===== src/rtl/crack_scheduler.sv =====
// crack_scheduler: sequencer for a farm of NUM_WORKERS brute-force MD5 workers.
// The BCD password range [search_lo, search_hi] is cut into chunks of
// CHUNK_M1_BCD+1 candidates. Each idle worker slot receives the next chunk.
// The first reported match stops the whole farm.
// Optional feature: define CRACK_SCHED_CYCLE_COUNT_EN to build the busy-cycle
// counter on cycle_count. When it is undefined, cycle_count is tied to zero.
module crack_scheduler #(
    parameter int          NUM_WORKERS  = 4,
    parameter logic [31:0] CHUNK_M1_BCD = 32'h0009_9999
) (
    input  logic                     clk,
    input  logic                     rst,
    input  logic                     start,
    input  logic                     abort,
    input  logic [31:0]              search_lo,
    input  logic [31:0]              search_hi,
    input  logic [127:0]             hash_in,
    output logic                     busy,
    output logic                     done,
    output logic                     found,
    output logic [31:0]              answer,
    output logic [15:0]              chunks_issued,
    output logic [31:0]              cycle_count,
    output logic [NUM_WORKERS-1:0]   w_rst_n,
    output logic [32*NUM_WORKERS-1:0] w_lower,
    output logic [32*NUM_WORKERS-1:0] w_upper,
    output logic [127:0]             w_hash,
    input  logic [NUM_WORKERS-1:0]   w_done,
    input  logic [NUM_WORKERS-1:0]   w_found,
    input  logic [32*NUM_WORKERS-1:0] w_answer
);

    typedef enum logic [1:0] {
        S_IDLE,
        S_RUN,
        S_FOUND,
        S_EXHAUSTED
    } state_t;

    // Eight-digit BCD add with a carry out of digit 7 in bit 32.
    function automatic logic [32:0] bcd_add(input logic [31:0] a, input logic [31:0] b);
        logic [32:0] res;
        logic [4:0]  dsum;
        logic        carry;
        res   = '0;
        carry = 1'b0;
        for (int i = 0; i < 8; i++) begin
            dsum = {1'b0, a[4*i+:4]} + {1'b0, b[4*i+:4]} + {4'd0, carry};
            if (dsum > 5'd9) begin
                dsum  = dsum + 5'd6;
                carry = 1'b1;
            end else begin
                carry = 1'b0;
            end
            res[4*i+:4] = dsum[3:0];
        end
        res[32] = carry;
        return res;
    endfunction

    state_t                 state_q;
    state_t                 state_d;
    logic [31:0]            next_lo_q;
    logic [31:0]            hi_q;
    logic                   remaining_q;
    logic [NUM_WORKERS-1:0] active_q;
    logic [1:0]             guard_q [NUM_WORKERS];

    logic                   start_ok;
    logic                   match_any;
    logic [31:0]            match_answer;
    logic [NUM_WORKERS-1:0] fin_vec;
    logic [NUM_WORKERS-1:0] launch_vec;
    logic                   dispatch;
    logic                   slot_taken;
    logic [32:0]            chunk_raw;
    logic [31:0]            chunk_upper;
    logic [32:0]            next_raw;
    logic                   chunk_last;
    logic [NUM_WORKERS-1:0] w_rst_n_d;

    // A start pulse is honoured in every state except while a search runs.
    assign start_ok = start && (state_q != S_RUN);

    // Chunk bounds for the next launch. The upper bound is clamped to hi when
    // the chunk would overrun it or wrap past 99999999.
    assign chunk_raw   = bcd_add(next_lo_q, CHUNK_M1_BCD);
    assign chunk_upper = (chunk_raw[32] || (chunk_raw[31:0] > hi_q)) ? hi_q : chunk_raw[31:0];
    assign next_raw    = bcd_add(chunk_upper, 32'd1);
    assign chunk_last  = (chunk_upper == hi_q) || next_raw[32];

    // Per-slot status after the post-launch guard window. The lowest-index
    // match wins.
    always_comb begin
        // NOTE: every comb output gets a default first so no path can infer a latch.
        fin_vec      = '0;
        match_any    = 1'b0;
        match_answer = '0;
        for (int k = 0; k < NUM_WORKERS; k++) begin
            if (active_q[k] && (guard_q[k] == 2'd0)) begin
                fin_vec[k] = w_done[k] && !w_found[k];
            end
        end
        for (int k = NUM_WORKERS - 1; k >= 0; k--) begin
            if (active_q[k] && (guard_q[k] == 2'd0) && w_found[k]) begin
                match_any    = 1'b1;
                match_answer = w_answer[32*k+:32];
            end
        end
    end

    // Pick the lowest free slot for at most one launch per cycle. A match or
    // an abort in the same cycle suppresses the launch.
    always_comb begin
        launch_vec = '0;
        slot_taken = 1'b0;
        dispatch   = (state_q == S_RUN) && remaining_q && !abort && !match_any;
        for (int k = 0; k < NUM_WORKERS; k++) begin
            if (dispatch && !active_q[k] && !slot_taken) begin
                launch_vec[k] = 1'b1;
                slot_taken    = 1'b1;
            end
        end
    end

    // Worker resets are held low outside S_RUN and for the single launch
    // cycle of a slot. A slot that has run once stays released until it is
    // relaunched.
    always_comb begin
        w_rst_n_d = '0;
        if ((state_q == S_RUN) && (state_d == S_RUN)) begin
            for (int k = 0; k < NUM_WORKERS; k++) begin
                w_rst_n_d[k] = !launch_vec[k] && (active_q[k] || w_rst_n[k]);
            end
        end
    end

    // FSM state register.
    always_ff @(posedge clk) begin
        if (rst) begin
            state_q <= S_IDLE;
        end else begin
            state_q <= state_d;
        end
    end

    // FSM next-state logic. Abort beats a match, and a match beats exhaustion.
    always_comb begin
        state_d = state_q;
        case (state_q)
            S_IDLE, S_FOUND, S_EXHAUSTED: begin
                if (start) begin
                    state_d = (search_lo > search_hi) ? S_EXHAUSTED : S_RUN;
                end
            end
            S_RUN: begin
                if (abort) begin
                    state_d = S_EXHAUSTED;
                end else if (match_any) begin
                    state_d = S_FOUND;
                end else if (!remaining_q && (active_q == '0)) begin
                    state_d = S_EXHAUSTED;
                end
            end
            default: state_d = S_IDLE;
        endcase
    end

    // FSM outputs decoded from the current state.
    always_comb begin
        busy = (state_q == S_RUN);
        done = (state_q == S_FOUND) || (state_q == S_EXHAUSTED);
    end

    // Search datapath: range pointer, slot bookkeeping, bounds and result.
    always_ff @(posedge clk) begin
        if (rst) begin
            next_lo_q     <= '0;
            hi_q          <= '0;
            remaining_q   <= 1'b0;
            active_q      <= '0;
            w_hash        <= '0;
            w_lower       <= '0;
            w_upper       <= '0;
            w_rst_n       <= '0;
            found         <= 1'b0;
            answer        <= '0;
            chunks_issued <= '0;
            // NOTE: the guard array is small control state, so it is reset with everything else.
            for (int k = 0; k < NUM_WORKERS; k++) begin
                guard_q[k] <= 2'd0;
            end
        end else begin
            w_rst_n <= w_rst_n_d;
            if (start_ok) begin
                next_lo_q     <= search_lo;
                hi_q          <= search_hi;
                remaining_q   <= (search_lo <= search_hi);
                w_hash        <= hash_in;
                active_q      <= '0;
                found         <= 1'b0;
                answer        <= '0;
                chunks_issued <= '0;
                for (int k = 0; k < NUM_WORKERS; k++) begin
                    guard_q[k] <= 2'd0;
                end
            end else if (state_q == S_RUN) begin
                active_q <= (active_q & ~fin_vec) | launch_vec;
                if (!abort && match_any) begin
                    found  <= 1'b1;
                    answer <= match_answer;
                end
                for (int k = 0; k < NUM_WORKERS; k++) begin
                    if (launch_vec[k]) begin
                        w_lower[32*k+:32] <= next_lo_q;
                        w_upper[32*k+:32] <= chunk_upper;
                        guard_q[k]        <= 2'd3;
                    end else if (guard_q[k] != 2'd0) begin
                        guard_q[k] <= guard_q[k] - 2'd1;
                    end
                end
                if (launch_vec != '0) begin
                    next_lo_q   <= next_raw[31:0];
                    remaining_q <= !chunk_last;
                    if (chunks_issued != 16'hFFFF) begin
                        chunks_issued <= chunks_issued + 16'd1;
                    end
                end
            end
        end
    end

`ifdef CRACK_SCHED_CYCLE_COUNT_EN
    // Count the cycles spent in S_RUN since the last accepted start, saturating.
    always_ff @(posedge clk) begin
        if (rst) begin
            cycle_count <= '0;
        end else if (start_ok) begin
            cycle_count <= '0;
        end else if ((state_q == S_RUN) && (cycle_count != 32'hFFFF_FFFF)) begin
            cycle_count <= cycle_count + 32'd1;
        end
    end
`else
    assign cycle_count = '0;
`endif

endmodule


===== config.mk =====
export PLATFORM = asap7
export DESIGN_NAME = crack_scheduler
export DESIGN_NICKNAME = d
export VERILOG_FILES = /design/src/rtl/crack_scheduler.sv
export SDC_FILE = /design/constraint.sdc
export NUM_CORES = 1
export LEC_CHECK = 0
export BUFFER_PORTS_ARGS = -buffer_cell BUFx2_ASAP7_75t_R
export CELL_PAD_IN_SITES_DETAIL_PLACEMENT = 0
export CELL_PAD_IN_SITES_GLOBAL_PLACEMENT = 1
export CORE_AREA = 1 1 30.1 30.3
export CORNER = BC
export CTS_CLUSTER_SIZE = 24
export DETAILED_ROUTE_END_ITERATION = 12
export DIE_AREA = 0 0 31.1 31.3
export PLACE_DENSITY_LB_ADDON = 0.25
export SLEW_MARGIN = 20
export SYNTH_ARGS = -nofsm -noshare
export SYNTH_HDL_FRONTEND = slang
export SYNTH_SLANG_ARGS = --single-unit

===== constraint.sdc =====
# times in ps, capacitances in fF
create_clock -name clk -period 1370 [get_ports clk]
set_input_delay 137 -clock clk [delete_from_list [all_inputs] [get_ports clk]]
set_output_delay 137 -clock clk [all_outputs]
set_load 0.5 [all_outputs]

==> results.md, run 1 <==
- Status: finished, final reports clean
- Worst Path Required: 1439 ps
- Tcrit/Tclk final: 0.520
- DRT iter0 DRCs: a little under 1000
- DIE AREA: 973 sq um
- Vias in the first global route: 26800
- Setup tns final: 0 ps
- Via Count: 30100
- Endpoints failing hold: 0
- Layout Utilization: 0.505
- WP data arrival: 781 ps
- Post-synth top area share: 0.408
- Gr ovfl total: 0
- DR vias/cell: roughly 7.9
- Clock buffer depth: 3
- Max Clock Skew: 11.9 ps
- Resize count post-CTS: 0
- Max-slew headroom: 0.263
- Setup Buffers After CTS: 0
- CP delay by family, top: compound AO/OA/AOI/OAI gates
- Crit end category: register
- Critical-path top delay cell: OAI21x1
- Initial Util: 0.435
- DRC viols: 0
- Static Leak: 0.286 uW
- Largest net degree at the start of global routing: approximately 110
- Max-slew violations: 0
- Routed length per placed instance: 3.10 um
- Sequential area share after synthesis: 0.408
- # H-tree levels: 1
- TritonCTS buffer count: 28
- RSZ-0062 raised after global routing: no
- Hold Path Stages: 1
- Worst-path clk slew: 20 ps
- Fin crit period: between 700 and 800 ps
- Hold-fix buffers at CTS: 0
- R2R cell count: 19
- Max Cap Violations: 0
- Total GRT Usage: 0.138
- CTS tree: done
- Clock Latency Late Sink: 83 ps
- Tightest Hold Check Type: register to register
- Max FO, Critical Path: 32
- PwrDens: 3200 mW/mm^2
- Fin nets: 3858
- Pre-CTS WS: 674 ps
- Power Total: about 1400 uW
- Syn Area/Cell: around 0.13 sq um
- Worst Slack Setup Final: 658 ps
- Port Buffer Count: 770
- Post-Syn Area: roughly 370 sq um
- Synth Register Bits: 516
- First-pass GRT wire length: 16500 um
- Row count: 108
- CTS sink cnt: around 520
- Placeable Area: 847 sq um
- Io pins: 803
- Ant diodes: 0
- Final wirelength: roughly 12000 um
- Layout cell share with drive strength beyond 1: 0.427
- Layout area overhead: 16.0%
- Most area-hungry cell type in the Yosys netlist: DFFHQNx1
- Stages on worst setup path: 19
- CP Class: register to register
- Final HPWL DP: 8820 um
- Slew @ Worst Pin: ~240 ps
- Buf/Inv on CP: 0
- DRT Pass-1 Iters: 4
- Routed Antenna Nets: 0
- Final setup fails: 0
- Highest clock rate: ~1400 MHz
- Top cells by area, synth: DFFHQNx1 41%, OA211x2 10%, INVx1 7.0%
- Chip height: 31.3 um
- Post-synth cell types: 52
- Critical path, cell by cell: AND5x2 > AND5x2 > OAI21x1 > NAND2x2 > AOI221x1 > XNOR2x1 > AND4x2 > AND2x2 > AO221x2 > OAI21x1 > AND2x2 > AOI21x1 > OR2x4 > AO221x2 > AO21x1 > OA21x2 > AO221x1 > OA211x2 > NOR2x2
- Die span in x: 31.1 um
- CP startpoint kind: register
- Root Driver: BUFx8
- Peak per-stage delay on the critical path: 83 ps
- Cells after synthesis: 2943
- Worst vdd ir: 0.00170 V
- GP Congestion: 0.624
- Synth warn: 1
## final cells by class
class	count	area, sq um
well taps	271	7.90
clock inverters	9	1.57
clock buffers	43	11.3
fillers	4495	419
inverters	587	25.7
multi-input cells	1581	173
tie cells	32	1.40
flip-flops and latches	516	150
repair buffers	780	57.0
## final timing paths
kind | start | endpoint | slack (ps)
setup / recovery | next_lo_q[0]$_SDFFE_PP0P_ | next_lo_q[30]$_SDFFE_PP0P_ | 658
hold / removal | found$_SDFFE_PP0P_ | found$_SDFFE_PP0P_ | 36
setup reg to reg | next_lo_q[0]$_SDFFE_PP0P_ | next_lo_q[30]$_SDFFE_PP0P_ | 658
hold reg to reg | found$_SDFFE_PP0P_ | found$_SDFFE_PP0P_ | 36
## synth_stat cells (all sizes together)
cell type / number
AND2: 59
AND3: 93
AND4: 23
AND5: 13
AO21: 191
AO22: 170
AO221: 26
AO31: 2
AO32: 22
AOI21: 42
AOI211: 3
AOI22: 6
AOI221: 1
BUF: 258
DFFHQN: 516
INV: 587
MAJ: 19
NAND2: 187
NAND3: 5
NOR2: 57
NOR3: 6
OA21: 78
OA211: 320
OA22: 4
OA222: 32
OA31: 1
OAI21: 16
OAI22: 3
OR2: 87
OR3: 34
OR4: 21
OR5: 2
TIELO: 1
XNOR2: 51
XOR2: 7
## routing by layer
metal | wire, um | part of all wire | GRT usage
M5 | 733 | 0.062 | 0.0446
M4 | 1680 | 0.14 | 0.0627
M7 | 0 | 0 | 0
M6 | 0 | 0 | 0
M2 | 4180 | 0.35 | 0.305
M3 | 5240 | 0.44 | 0.264
## flip-flops by register name, indices dropped and copies added, names as in the netlist, 4 cells and up
register and count:
next_lo_q 32, w_lower 128, answer 32, chunks_issued 16, w_rst_n 4, w_upper 128
guard_q 8, w_hash 128, hi_q 32, active_q 4
## report_power, final
part	switching, uW	internal [uW]
combinational	168	142
sequential	17.3	590
clock	215	238
total	400	970
## cells by family (layout without fill, tap and decap cells)
| kind of cell | count (synthesis) | in the layout | share of synthesized area |
|---|---|---|---|
| other | 1 | 32 | 0.000119 |
| adders and majority gates | 19 | 19 | 0.00676 |
| and+or+nand+nor | 587 | 587 | 0.147 |
| buffers and inverters | 845 | 1419 | 0.125 |
| AOI/OAI and AO/OA | 917 | 917 | 0.288 |
| xor gates and xnor gates | 58 | 58 | 0.0253 |
| DFF | 516 | 516 | 0.408 |
## cells in the final DEF, fill, tap and decap left out, drive strengths merged, types with 78 or more instances in the layout
cell      n
AND3     93
AO21    191
AO22    170
BUF     823
DFFHQN  516
INV     593
NAND2   187
OA21     78
OA211   320
OR2      87
## through the flow
stage / instance area (sq um) / hold WS, ps / instances
after floorplan: 370 / 35.3 / 2974
after global placement: 415 / 36.5 / 3767
after detailed placement: 415 / 36.7 / 3767
after CTS: 428 / 37.0 / 3819
after global routing: 428 / 37.9 / 3819
final: 428 / 36.4 / 3819
No activity file was read; power rests on OpenSTA's default activity.
==> run 2: changes to the inputs <==
--- a/config.mk
+++ b/config.mk
@@ -8,11 +8,11 @@
 export BUFFER_PORTS_ARGS = -buffer_cell BUFx2_ASAP7_75t_R
 export CELL_PAD_IN_SITES_DETAIL_PLACEMENT = 0
 export CELL_PAD_IN_SITES_GLOBAL_PLACEMENT = 1
-export CORE_AREA = 1 1 30.1 30.3
+export CORE_AREA = 1 1 31.1 31.3
 export CORNER = BC
 export CTS_CLUSTER_SIZE = 24
 export DETAILED_ROUTE_END_ITERATION = 12
-export DIE_AREA = 0 0 31.1 31.3
+export DIE_AREA = 0 0 32.1 32.3
 export PLACE_DENSITY_LB_ADDON = 0.25
 export SLEW_MARGIN = 20
 export SYNTH_ARGS = -nofsm -noshare
==> constraint.sdc (replaced) <==
# times in ps, capacitances in fF
create_clock -name clk -period 740 [get_ports clk]
set_input_delay 74 -clock clk [delete_from_list [all_inputs] [get_ports clk]]
set_output_delay 74 -clock clk [all_outputs]
set_load 0.5 [all_outputs]
==> run 2 against run 1 <==
  * Register-to-register slack worse by 580 ps
  * Hold slack worse by 31 ps
  * Clock-buffer cell count decreased by 1
  * Power up 84%
  * Clock skew rose by 1.2 ps
  * Clock power is 79% higher
  * Worst setup slack got worse by 580 ps
  * Wire length is 2.4% higher
==> results.md, run 2 (synthesized netlist as in run 1, its figures left out) <==
- Status: finished, final reports clean
- First-pass GRT wire length: 16900 um (+2.4%)
- Initial Util: 0.410 (-0.0255)
- Hold slack: 5.40 ps (-31.0 ps)
- Max-slew violations: 0 (unchanged)
- Pre-CTS WS: 80.8 ps (-593 ps)
- Highest clock rate: 1500 MHz (+6.9%)
- CTS tree: done
- Max Cap Violations: 0 (unchanged)
- Total GRT Usage: 0.133 (-0.00505)
- RSZ-0062 raised after global routing: no
- CP Class: register to register
- Final HPWL DP: 9000 um (+2.0%)
- Worst-path clk slew: 17 ps (-3 ps)
- Final wirelength: 12100 um (+2.4%)
- Worst Slack Setup Final: 74.3 ps (-584 ps)
- Fin crit period: 666 ps (-46.3 ps)
- Io pins: 803 (unchanged)
- Resize count post-CTS: 0 (unchanged)
- Worst vdd ir: 0.00315 V (+85%)
- Final setup fails: 0 (unchanged)
- Routed Antenna Nets: 0 (unchanged)
- Tightest Hold Check Type: input port to register
- DIE AREA: 0.00104 sq mm (+6.5%)
- Setup tns final: 0 ps (unchanged)
- Gr ovfl total: 0 (unchanged)
- Vias in the first global route: 26600 (-0.74%)
- Row count: 111 (+2.8%)
- Largest net degree at the start of global routing: 128 (+13%)
- Chip height: 32.3 um (+3.2%)
- CTS sink cnt: 516 (unchanged)
- DRT iter0 DRCs: 584 (-40%)
- WP data arrival: 735 ps (-45 ps)
- Endpoints failing hold: 0 (unchanged)
- DR vias/cell: 7.69 (-2.5%)
- Top Registers: w_hash: 128 flops, w_lower: 128 flops, w_upper: 128 flops
- TritonCTS buffer count: 28 (unchanged)
- Fin nets: 3990 (+3.4%)
- DRC viols: 0 (unchanged)
- Layout area overhead: 18.6%
- Crit end category: register
- Port Buffer Count: 770 (unchanged)
- Tcrit/Tclk final: 0.900 (+0.380)
- Hold-fix buffers at CTS: 110 (+110)
- Static Leak: 0.293 uW (+2.3%)
- Setup Buffers After CTS: 0 (unchanged)
- Via Count: 30400 (+1.0%)
- Ant diodes: 0 (unchanged)
- PwrDens: 5760 mW/mm^2 (+80%)
- Routed length per placed instance: 3.06 um (-1.2%)
- Placeable Area: 900 sq um (+6.2%)
- Layout cell share with drive strength beyond 1: 0.447 (+0.0203)
- Die span in x: 32.1 um (+3.2%)
- # H-tree levels: 1 (unchanged)
- Clock buffer depth: 3 (unchanged)
- Worst Path Required: 810 ps (-629 ps)
- Max FO, Critical Path: 17 (-47%)
- DRT Pass-1 Iters: 4 (unchanged)
- CP startpoint kind: register
- Clock Latency Late Sink: 82 ps (about the same)
- Commonest non-fill, non-tap cells in the layout: 888 x BUFx2, 586 x INVx1, 515 x DFFHQNx1
- Most common cell after layout, fill and taps aside: BUFx2
- GP Congestion: 0.599 (-4.0%)
- Max-slew headroom: 0.219 (-0.0445)
- Max Clock Skew: 13.2 ps (+1.24 ps)
- Slew @ Worst Pin: 250 ps (+14.2 ps)
- Root Driver: BUFx8
## run 2: layer usage
layer | up-vias | GRT usage | routed length [um] | part of all wire
M1 | 11300 | - | - | -
M2 | 16400 | 0.308 | 4580 | 0.38
M3 | 2222 | 0.256 | 5440 | 0.45
M4 | 512 | 0.0490 | 1470 | 0.12
M5 | 6 | 0.0360 | 621 | 0.051
M6 | 4 | 0 | 0 | 0
M7 | - | 0 | 0 | 0
## run 2: cell type report
type	count	area, sq um
tie cells	32	1.40
flip-flops and latches	516	150
clock buffers	42	10.7
inverters	587	25.7
well taps	278	8.11
clock inverters	8	1.30
fillers	4816	463
multi-input cells	1581	173
repair buffers	912	67.1
## run 2: critical path, cell delays in order, from the launching register on
cell,delay [ps]
DFFHQNx1,67
AND3x1,46
AND5x2,50
OAI21x1,28
NAND2x2,22
AOI221x1,31
XNOR2x1,14
AND4x2,32
AND2x2,16
AO221x2,28
OAI21x1,35
BUFx3,37
AOI21x1,32
NOR3x1,17
AO31x2,22
AO221x2,31
AO21x1,40
OA21x2,33
AO221x1,23
OA211x2,28
NOR2x2,7
## run 2: through the flow
| step | cells | util | cell area [sq um] | power (uW) |
|---|---|---|---|---|
| 2_1_floorplan | 2974 | - | 370 | 1620 |
| 3_3_place_gp | 3792 | 0.463 | 417 | 1730 |
| 3_5_place_dp | 3792 | 0.463 | 417 | 1720 |
| 4_1_cts | 3952 | 0.486 | 437 | 2520 |
| 5_1_grt | 3956 | 0.486 | 437 | 2580 |
| 6_report | 3956 | 0.486 | 437 | 2520 |
## run 2: worst paths after layout
check | start | endpoint | slack [ps] | depth (start not counted)
worst min-delay path | hash_in[17] | w_hash[17]$_SDFFE_PP0P_ | 5 | 2
worst min register to register | found$_SDFFE_PP0P_ | found$_SDFFE_PP0P_ | 37 | 1
worst max-delay path | next_lo_q[7]$_SDFFE_PP0P_ | next_lo_q[30]$_SDFFE_PP0P_ | 74 | 20
worst max register to register | next_lo_q[7]$_SDFFE_PP0P_ | next_lo_q[30]$_SDFFE_PP0P_ | 74 | 20
## run 2: report_power, final
part	switching, uW	leakage [uW]	internal [uW]	total (uW)
clock network	395	0.0112	414	809
logic	317	0.197	274	591
registers	25.7	0.0847	1090	1120
total	737	0.293	1780	2520
==> run 3: changes to the inputs <==
--- a/config.mk
+++ b/config.mk
@@ -8,11 +8,11 @@
 export BUFFER_PORTS_ARGS = -buffer_cell BUFx2_ASAP7_75t_R
 export CELL_PAD_IN_SITES_DETAIL_PLACEMENT = 0
 export CELL_PAD_IN_SITES_GLOBAL_PLACEMENT = 1
-export CORE_AREA = 1 1 31.1 31.3
+export CORE_AREA = 1 1 30.1 30.3
 export CORNER = BC
 export CTS_CLUSTER_SIZE = 24
 export DETAILED_ROUTE_END_ITERATION = 12
-export DIE_AREA = 0 0 32.1 32.3
+export DIE_AREA = 0 0 31.1 31.3
 export PLACE_DENSITY_LB_ADDON = 0.25
 export SLEW_MARGIN = 20
 export SYNTH_ARGS = -nofsm -noshare
==> constraint.sdc (replaced) <==
# times in ps, capacitances in fF
create_clock -name clk -period 790 [get_ports clk]
set_input_delay 79 -clock clk [delete_from_list [all_inputs] [get_ports clk]]
set_output_delay 79 -clock clk [all_outputs]
set_load 0.5 [all_outputs]
==> run 3 against run 2 <==
  * Combinational power decreased by 8.5%
  * Clock power fell by 0.5%
  * Critical path depth unchanged
  * Via count is essentially flat
  * First-iteration DRC count rose by 52%
  * Critical path type unchanged
  * Largest power group unchanged
  * Sequential power fell by 6%
  * Cell count decreased by 3.3%
==> results.md, run 3 (synthesized netlist as in run 1, its figures left out) <==
- Ant diodes: 0 (unchanged)
- Area after DPL: 416 sq um (-0.33%)
- Worst Path Required: 858 ps (+48 ps)
- DIE AREA: 973 sq um (-6.1%)
- CTS tree: done
- Final wirelength: 11900 um (-1.7%)
- Hold Path Stages: 2 (unchanged)
- PwrDens: 5580 mW/mm^2 (-3.1%)
- Final setup fails: 0 (unchanged)
- Placed insts: 3771 (-0.55%)
- Critical path, cell by cell: AND5x2 > AND5x2 > OAI21x1 > NAND2x2 > AOI221x1 > XNOR2x1 > AND4x2 > AND2x2 > AO221x2 > OAI21x1 > BUFx3 > AO21x1 > OAI21x1 > AO31x2 > AO221x2 > AO21x1 > OA21x2 > AO221x1 > OA211x2 > NOR2x2
- First-pass GRT wire length: 16700 um (-1.1%)
- Die span in x: 31.1 um (-3.1%)
- Resize count post-CTS: 0 (unchanged)
- RSZ-0062 raised after global routing: no
- CTS sink cnt: 516 (unchanged)
- Slew @ Worst Pin: 277 ps (+27.0 ps)
- Max-slew violations: 0 (unchanged)
- Post-route cell area: 430 sq um (-1.7%)
- Row count: 108 (-2.7%)
- CP startpoint kind: register
- Busiest grt layer: M2
- Max Cap Violations: 0 (unchanged)
- Largest net degree at the start of global routing: 169 (+32%)
- Status: finished, final reports clean
- Worst Slack Setup Final: 90.8 ps (+16.5 ps)
- Tightest Hold Check Type: input port to register
- Final cell count without fillers: 3824 (-3.3%)
- Io pins: 803 (unchanged)
- Most frequent CP cell: OAI21x1
- Initial Util: 0.435 (+0.0255)
- Root Driver: BUFx8
- Clock Latency Late Sink: 82 ps (about the same)
- Commonest non-fill, non-tap cells in the layout: 771 x BUFx2, 586 x INVx1, 515 x DFFHQNx1
- GP Congestion: 0.625 (+4.5%)
- M2 GRT Util: 0.317 (+0.00846)
- Vias in the first global route: 27200 (+2.1%)
- Layout Utilization: 0.507 (+0.0215)
- GRT M4 Usage: 0.0526 (+0.00360)
- DRT iter0 DRCs: 887 (+52%)
- CP delay by family, top: compound AO/OA/AOI/OAI gates
- GR Util M3: 0.271 (+0.0150)
- CP Class: register to register
- Most common cell after layout, fill and taps aside: BUFx2
- Top Registers: w_hash: 128 flops, w_lower: 128 flops, w_upper: 128 flops
- Tcrit/Tclk final: 0.885 (-0.0146)
- Highest clock rate: 1430 MHz (-4.8%)
- DRT Pass-1 Iters: 4 (unchanged)
- DR vias/cell: 7.95 (+3.4%)
- Chip height: 31.3 um (-3.1%)
- Critical-path top delay cell: DFFHQNx1
- TritonCTS buffer count: 28 (unchanged)
- Hold-fix buffers at CTS: 0 (-100%)
- Clock buffer depth: 3 (unchanged)
- Worst vdd ir: 0.00258 V (-18%)
- Fin crit period: 699 ps (+33.5 ps)
- Placeable Area: 847 sq um (-5.9%)
- Max FO, Critical Path: 23 (+6)
- Gr ovfl total: 0 (unchanged)
- Setup Buffers After CTS: 0 (unchanged)
- Peak per-stage delay on the critical path: 69 ps (+2 ps)
- Stages on worst setup path: 20 (unchanged)
- Via Count: 30400 (-0.033%)
- Crit end category: register
- Endpoints failing hold: 0 (unchanged)
- Total GRT Usage: 0.139 (+0.00634)
- Pre-CTS WS: 105 ps (+24.3 ps)
- WP data arrival: 767 ps (+31 ps)
- Worst-path clk slew: 18 ps (+2 ps)
- Layout cell share with drive strength beyond 1: 0.428 (-0.0195)
- Static Leak: 0.289 uW (-1.3%)
- Setup tns final: 0 ps (unchanged)
- R2R cell count: 20 (unchanged)
- # H-tree levels: 1 (unchanged)
- Final HPWL DP: 8850 um (-1.6%)
- Fin nets: 3865 (-3.1%)
- Routed Antenna Nets: 0 (unchanged)
- Layout area overhead: 16.6%
- DRC viols: 0 (unchanged)
- Buf/Inv on CP: 1 (unchanged)
- Max Clock Skew: 11.6 ps (-1.55 ps)
- Max-slew headroom: 0.135 (-0.0843)
- Routed length per placed instance: 3.11 um (+1.7%)
- Port Buffer Count: 770 (unchanged)
## run 3: power breakdown
group	internal (uW)	switching, uW	total, uW
logic	247	293	541
clock network	433	372	805
registers	1020	29.7	1050
total	1700	695	2400
## run 3: metrics by stage
step | hold WS (ps) | total power (uW)
global placement | 36.5 | 1610
finish | 8.21 | 2400
CTS | 1.27 | 2400
floorplan | 35.3 | 1520
detailed placement | 36.8 | 1620
global route | 2.83 | 2450
## run 3: final timing paths
| kind | from | to | slack [ps] |
|---|---|---|---|
| min | hash_in[76] | w_hash[76]$_SDFFE_PP0P_ | 8 |
| max reg2reg | next_lo_q[3]$_SDFFE_PP0P_ | next_lo_q[30]$_SDFFE_PP0P_ | 91 |
| min reg2reg | found$_SDFFE_PP0P_ | found$_SDFFE_PP0P_ | 37 |
| max | next_lo_q[3]$_SDFFE_PP0P_ | next_lo_q[30]$_SDFFE_PP0P_ | 91 |
## run 3: layout make-up
class	instances	area, sq um
clock buffers	43	11.8
clock inverters	7	1.47
fillers	4510	417
inverters	587	25.7
multi-input cells	1581	173
flip-flops and latches	516	150
well taps	271	7.90
tie cells	32	1.40
repair buffers	787	58.6
## run 3: metal layers
metal	vias to the layer above	share of wire	wire length, um
M5	4	0.055	659
M6	0	0	0
M7	-	0	0
M2	16400	0.37	4350
M4	545	0.13	1510
M3	2371	0.45	5390
M1	11100	-	-
